===== src/rtl/arb_pkg.sv =====
// Shared types, sizes and helpers for the 8-way round-robin arbiter.
package arb_pkg;

    localparam int unsigned N_REQ = 8;
    localparam int unsigned IDX_W = 3;

    typedef enum logic {
        ST_IDLE  = 1'b0,
        ST_GRANT = 1'b1
    } arb_state_e;

    // Next priority position after idx, wrapping N_REQ-1 -> 0.
    function automatic logic [IDX_W-1:0] ptr_next(input logic [IDX_W-1:0] idx);
        return idx + IDX_W'(1);
    endfunction

    // First set request scanning ptr, ptr+1, ... with wrap. Scanning the offsets from
    // the far end down lets the closest-to-ptr candidate overwrite the others.
    function automatic logic [IDX_W-1:0] rr_pick(input logic [N_REQ-1:0] req,
                                                 input logic [IDX_W-1:0] ptr);
        logic [IDX_W-1:0] cand;
        logic [IDX_W-1:0] win;
        win = '0;
        for (int k = N_REQ - 1; k >= 0; k--) begin
            cand = ptr + IDX_W'(k);
            if (req[cand]) begin
                win = cand;
            end
        end
        return win;
    endfunction

endpackage


===== src/rtl/dec3to8_en.sv =====
// 3-to-8 one-hot decoder with enable; output is all-zero when disabled.
module dec3to8_en
    import arb_pkg::*;
(
    input  logic [IDX_W-1:0] idx,
    input  logic             en,
    output logic [N_REQ-1:0] onehot
);

    // Decode the index into a single set bit, gated by the enable.
    always_comb begin
        onehot = '0;
        if (en) begin
            onehot[idx] = 1'b1;
        end
    end

endmodule


===== src/rtl/rr_arbiter8.sv =====
// 8-way round-robin arbiter with hold limit and one-cycle idle bubble between grants.
module rr_arbiter8
    import arb_pkg::*;
#(
    parameter int unsigned HOLD_MAX = 16,
    parameter int unsigned CNT_W    = 8
) (
    input  logic             clk,
    input  logic             rst,
    input  logic [N_REQ-1:0] req,
    input  logic             done,
    output logic [N_REQ-1:0] gnt,
    output logic [IDX_W-1:0] gnt_idx,
    output logic             gnt_valid,
    output logic             timeout
);

    arb_state_e       state_q, state_d;
    logic [IDX_W-1:0] idx_q, idx_d;
    logic [IDX_W-1:0] ptr_q, ptr_d;
    logic [CNT_W-1:0] hold_q, hold_d;
    logic             timeout_q, timeout_d;

    logic rel_done;
    logic rel_drop;
    logic rel_limit;

    // Release causes only matter while in GRANT.
    assign rel_done  = done;
    assign rel_drop  = ~req[idx_q];
    assign rel_limit = (hold_q == CNT_W'(HOLD_MAX - 1));

    // Next-state: pick a winner from IDLE, count/release while granted.
    always_comb begin
        state_d   = state_q;
        idx_d     = idx_q;
        ptr_d     = ptr_q;
        hold_d    = hold_q;
        timeout_d = 1'b0;
        unique case (state_q)
            ST_IDLE: begin
                if (|req) begin
                    state_d = ST_GRANT;
                    idx_d   = rr_pick(req, ptr_q);
                    hold_d  = '0;
                end
            end
            ST_GRANT: begin
                if (rel_done || rel_drop || rel_limit) begin
                    state_d   = ST_IDLE;
                    idx_d     = '0;
                    hold_d    = '0;
                    ptr_d     = ptr_next(idx_q);
                    // A limit hit that coincides with a normal release is not a revoke.
                    timeout_d = rel_limit & ~rel_done & ~rel_drop;
                end else begin
                    hold_d = hold_q + CNT_W'(1);
                end
            end
            default: begin
                state_d = ST_IDLE;
            end
        endcase
    end

    // State registers with synchronous reset.
    always_ff @(posedge clk) begin
        if (rst) begin
            state_q   <= ST_IDLE;
            idx_q     <= '0;
            ptr_q     <= '0;
            hold_q    <= '0;
            timeout_q <= 1'b0;
        end else begin
            state_q   <= state_d;
            idx_q     <= idx_d;
            ptr_q     <= ptr_d;
            hold_q    <= hold_d;
            timeout_q <= timeout_d;
        end
    end

    assign gnt_valid = (state_q == ST_GRANT);
    assign gnt_idx   = idx_q;
    assign timeout   = timeout_q;

    dec3to8_en u_dec (
        .idx    (idx_q),
        .en     (gnt_valid),
        .onehot (gnt)
    );

endmodule


===== config.mk =====
export PLATFORM = asap7
export DESIGN_NAME = rr_arbiter8
export DESIGN_NICKNAME = d
export VERILOG_FILES = /design/src/rtl/arb_pkg.sv /design/src/rtl/dec3to8_en.sv /design/src/rtl/rr_arbiter8.sv
export SDC_FILE = /design/constraint.sdc
export NUM_CORES = 1
export LEC_CHECK = 0
export BUFFER_PORTS_ARGS = -buffer_cell BUFx2_ASAP7_75t_R
export CAP_MARGIN = 20
export CORE_MARGIN = 2
export CORE_UTILIZATION = 35
export CORNER = WC
export CTS_BUF_LIST = BUFx4_ASAP7_75t_R BUFx8_ASAP7_75t_R
export DETAILED_ROUTE_END_ITERATION = 8
export GPL_ROUTABILITY_DRIVEN = 0
export GPL_TIMING_DRIVEN = 0
export SLEW_MARGIN = 20
export SYNTH_ARGS = -nofsm -noshare
export SYNTH_HDL_FRONTEND = slang
export SYNTH_SLANG_ARGS = --single-unit

===== constraint.sdc =====
# times in ps, capacitances in fF
create_clock -name clk -period 750 [get_ports clk]
set_clock_uncertainty 10 [all_clocks]
set_input_delay 225 -clock clk [delete_from_list [all_inputs] [get_ports clk]]
set_output_delay 225 -clock clk [all_outputs]
set_load 3 [all_outputs]

==> metrics.md <==
| Metric | Value |
|---|---|
| Outcome | complete, no violations |
| Proportion of layout cells with a drive suffix above 1 | 38.93% |
| Switching power | 0.00006943 W |
| Hpwl dp | 455.7 um |
| Fmax | 1729 MHz |
| Unique cell type count in the Yosys netlist | 32 |
| Max H-tree Level | 1 |
| Die area | 159.2 um^2 |
| Hold Crit Start | hold_q[2] |
| Vias in the first global route | 1944 |
| Row count | 31 |
| WP data arrival | 343 ps |
| Post-synthesis adder-cell area fraction | 0% |
| Seq cells post-synth | 16 |
| Unrepaired setup endpoints after global routing | false |
| Die height | between 10 and 15 um |
| # DRC | 0 |
| Diodes inserted | 0 |
| Hold/Removal Path Class | reg -> reg |
| Final Hold Fails | 0 |
| Critical path launch point type | register |
| Max-cap violations | 0 |
| Share of synthesized area occupied by flip-flops and latches | between 10% and 20% |
| Die W | 12.62 um |
| Crit-path most repeated cell | BUFx6f |
| Post-synthesis xor/xnor area fraction | 4.936% |
| Period Utilization, post-route | 77.12% |
| Syn Inst Count | roughly 240 |
| Drt via density | 6.540 |
| Reg-to-reg slack, setup | 219 ps |
| # port buffers | 22 |
| Clk Latency, worst-skew pair | 73 ps |
| P_int | between 0.00009 and 0.0001 W |
| Setup TNS | 0 ps |
| Starting DRT DRC Count | 45 |
| Post-Synthesis Cell Area | 26.00 um^2 |
| Clock Power Share | 9.6% |
| Synth cell count leaders | 28 x INVx1, 25 x OR3x1, 24 x NAND2x1, 22 x OA211x2, 16 x DFFHQNx1 |
| Clock tree from TritonCTS | done |
| Pre-antenna DRT Iters | 4 |
| Crit. End Element | output pin |
| Tot GR Track Use | around 4.2% |
| Flop pwr share | between 10% and 20% |
| Slowest Stage Delay on Critical Path | 89 ps |
| Final setup viols | 0 |
| Clock sinks | 16 |
| CP Launch Point | gnt_idx[1] |
| P&R area growth vs syn | 14.98% |
| Worst VDD drop | 0.0009256 V |
| Post-synthesis simple-gate area fraction | 33.09% |
| Synth Flop Type | DFFHQNx1 |
| Worst slew margin | 67.12% |
| Worst-Margin Slew | 105.2 ps |
| FFs w/ async S/R, synth | 0% |
| Core area | about 71 um^2 |
| Clk root buf | BUFx4 |
| WL final | 570 um |
| Worst Path Max Fanout | 10 |
| Post-CTS sizing | 0 |
| Synth area leaders | DFFHQNx1 18%, OA211x2 9.9%, OR3x1 8.4%, NAND2x1 8.1%, OA21x2 5.1% |
| Cell Chain, Critical Path | BUFx6f, BUFx6f, NOR2x1, AND3x1, BUFx2 |
| Worst reg2reg path depth | 10 |
| Clock buffer count from CTS | 3 |
| First-pass GRT wire length | 900 um |
| Critical path type | reg -> out |
| Worst r2r src | gnt_idx[1] |
| Critical Path Stages | 5 |
| Min-Delay Path Depth | 2 |
| Top-Level Pins | 24 |
| Vias | approximately 2100 |
| Largest family of logic cells by synthesized area | simple AND/OR/NAND/NOR gates |
| WP buf/inv | 3 |
| Crit path max-delay family | buffers and inverters |
| Fill cell count | 386 |
| Yosys top cell by area | DFFHQNx1 |
| Critical path's slowest cell | DFFHQNx1 |
| Combinational Power Share | approximately 74% |
| Worst Path Required | 515 ps |
| Max clock buf depth | 2 |
| Setup bufs post-CTS | 0 |
| Nets | 274 |
| DR WL/cell | 1.759 um |
| Post-synth top area share | around 18% |
| Yosys Warn Count | 1 |
| Leak pwr | about 360 nW |
| Largest net degree at the start of global routing | 11 |
| Starting density of the core | 36.40% |
| Compound-Gate Fraction of Synth Area | 31.80% |
| Final min period | about 580 ps |
| Final Util | 41.85% |
| Count leader, synth | INVx1 |
| Register clock-pin slew on the reported worst setup and hold paths | 31 ps |
| Max Slew Vio Count | 0 |
| # hold bufs at CTS | 0 |
| PwrDens | roughly 5500 nW/um^2 |
| Gr ovfl total | 0 |
| Avg Cell Area, Syn | 0.1102 um^2 |
| Post-route ant nets | 0 |
| Sw frac | 42.42% |
| Syn nets | 247 |
## layer usage
| metal | routed length, um | track usage (%) | part of all wire, % | up-vias |
|---|---|---|---|---|
| M4 | 45 | 1.569 | 7.9 | 13 |
| M6 | 0 | 0 | 0 | 0 |
| M7 | 0 | 0 | 0 | - |
| M5 | 16 | 1.030 | 2.8 | 0 |
| M3 | 269 | 8.350 | 47 | 95 |
| M1 | - | - | - | 871 |
| M2 | 238 | 9.326 | 42 | 1140 |
## worst register-to-register path, stage by stage (launching register included)
cell and delay (ps):
DFFHQNx1 89, BUFx6f 41, BUFx6f 35, OA211x2 49, OR3x1 47, AO21x1 43, OR3x1 57, BUFx3 45
OA21x2 42, OA21x2 41, NOR2x2 15
## metrics by stage
| step | power (W) | setup WS [ps] | std cells | hold WS (ps) | cell area, um^2 |
|---|---|---|---|---|---|
| after floorplan | 0.0001339 | 153.6 | 236 | 89.54 | 26.00 |
| after global placement | 0.0001487 | 91.45 | 320 | 94.82 | 29.41 |
| after detailed placement | 0.0001487 | 91.67 | 320 | 95.39 | 29.41 |
| after CTS | 0.0001640 | 172.2 | 324 | 97.00 | 29.89 |
| after global routing | 0.0001705 | 158.9 | 324 | 100.9 | 29.89 |
| final | 0.0001637 | 171.6 | 324 | 96.27 | 29.89 |
## registers in the layout, summed over array words and instances (netlist names)
signal / cells
gnt_valid: 1
gnt_idx: 3
hold_q: 8
timeout: 1
ptr_q: 3
## cell usage in the layout (no fill, tap or decap), types with 6 or more instances in the layout
master | netlist | layout
DFFHQNx1 | 16 | 16
BUFx2 | 7 | 29
OR3x1 | 25 | 25
NAND2x1 | 24 | 24
AO21x1 | 14 | 14
OA211x2 | 22 | 22
NOR2x1 | 15 | 15
AND3x1 | 8 | 8
INVx1 | 28 | 28
BUFx6f | 6 | 6
OA21x2 | 13 | 13
OAI21x1 | 7 | 7
## cell families after synthesis
group	count (synthesis)
simple gates	93
compound gates	71
xor+xnor	8
buf+inv	48
flops	16
## power groups by stage
stage               registers, W  clock network, W  logic, W
floorplan              0.0000274                 0  0.000107
global placement       0.0000276                 0  0.000121
detailed placement     0.0000276                 0  0.000121
CTS                    0.0000268         0.0000159  0.000121
global route           0.0000270         0.0000167  0.000127
finish                 0.0000269         0.0000157  0.000121
## layout make-up
class	instances	area [um^2]	share of cell area, %
plain buffers	18	1.823	6.098
well taps	62	1.808	6.049
inverters	30	1.356	4.537
flip-flops and latches	16	4.666	15.61
repair buffers	22	1.604	5.366
multi-input cells	172	18.15	60.73
clock buffers	4	0.4811	1.610
## final timing paths
kind	end
setup / recovery	gnt[3]
hold / removal	hold_q[2]
setup reg to reg	hold_q[1]
hold reg to reg	hold_q[2]
No activity file was read; power rests on OpenSTA's default activity.
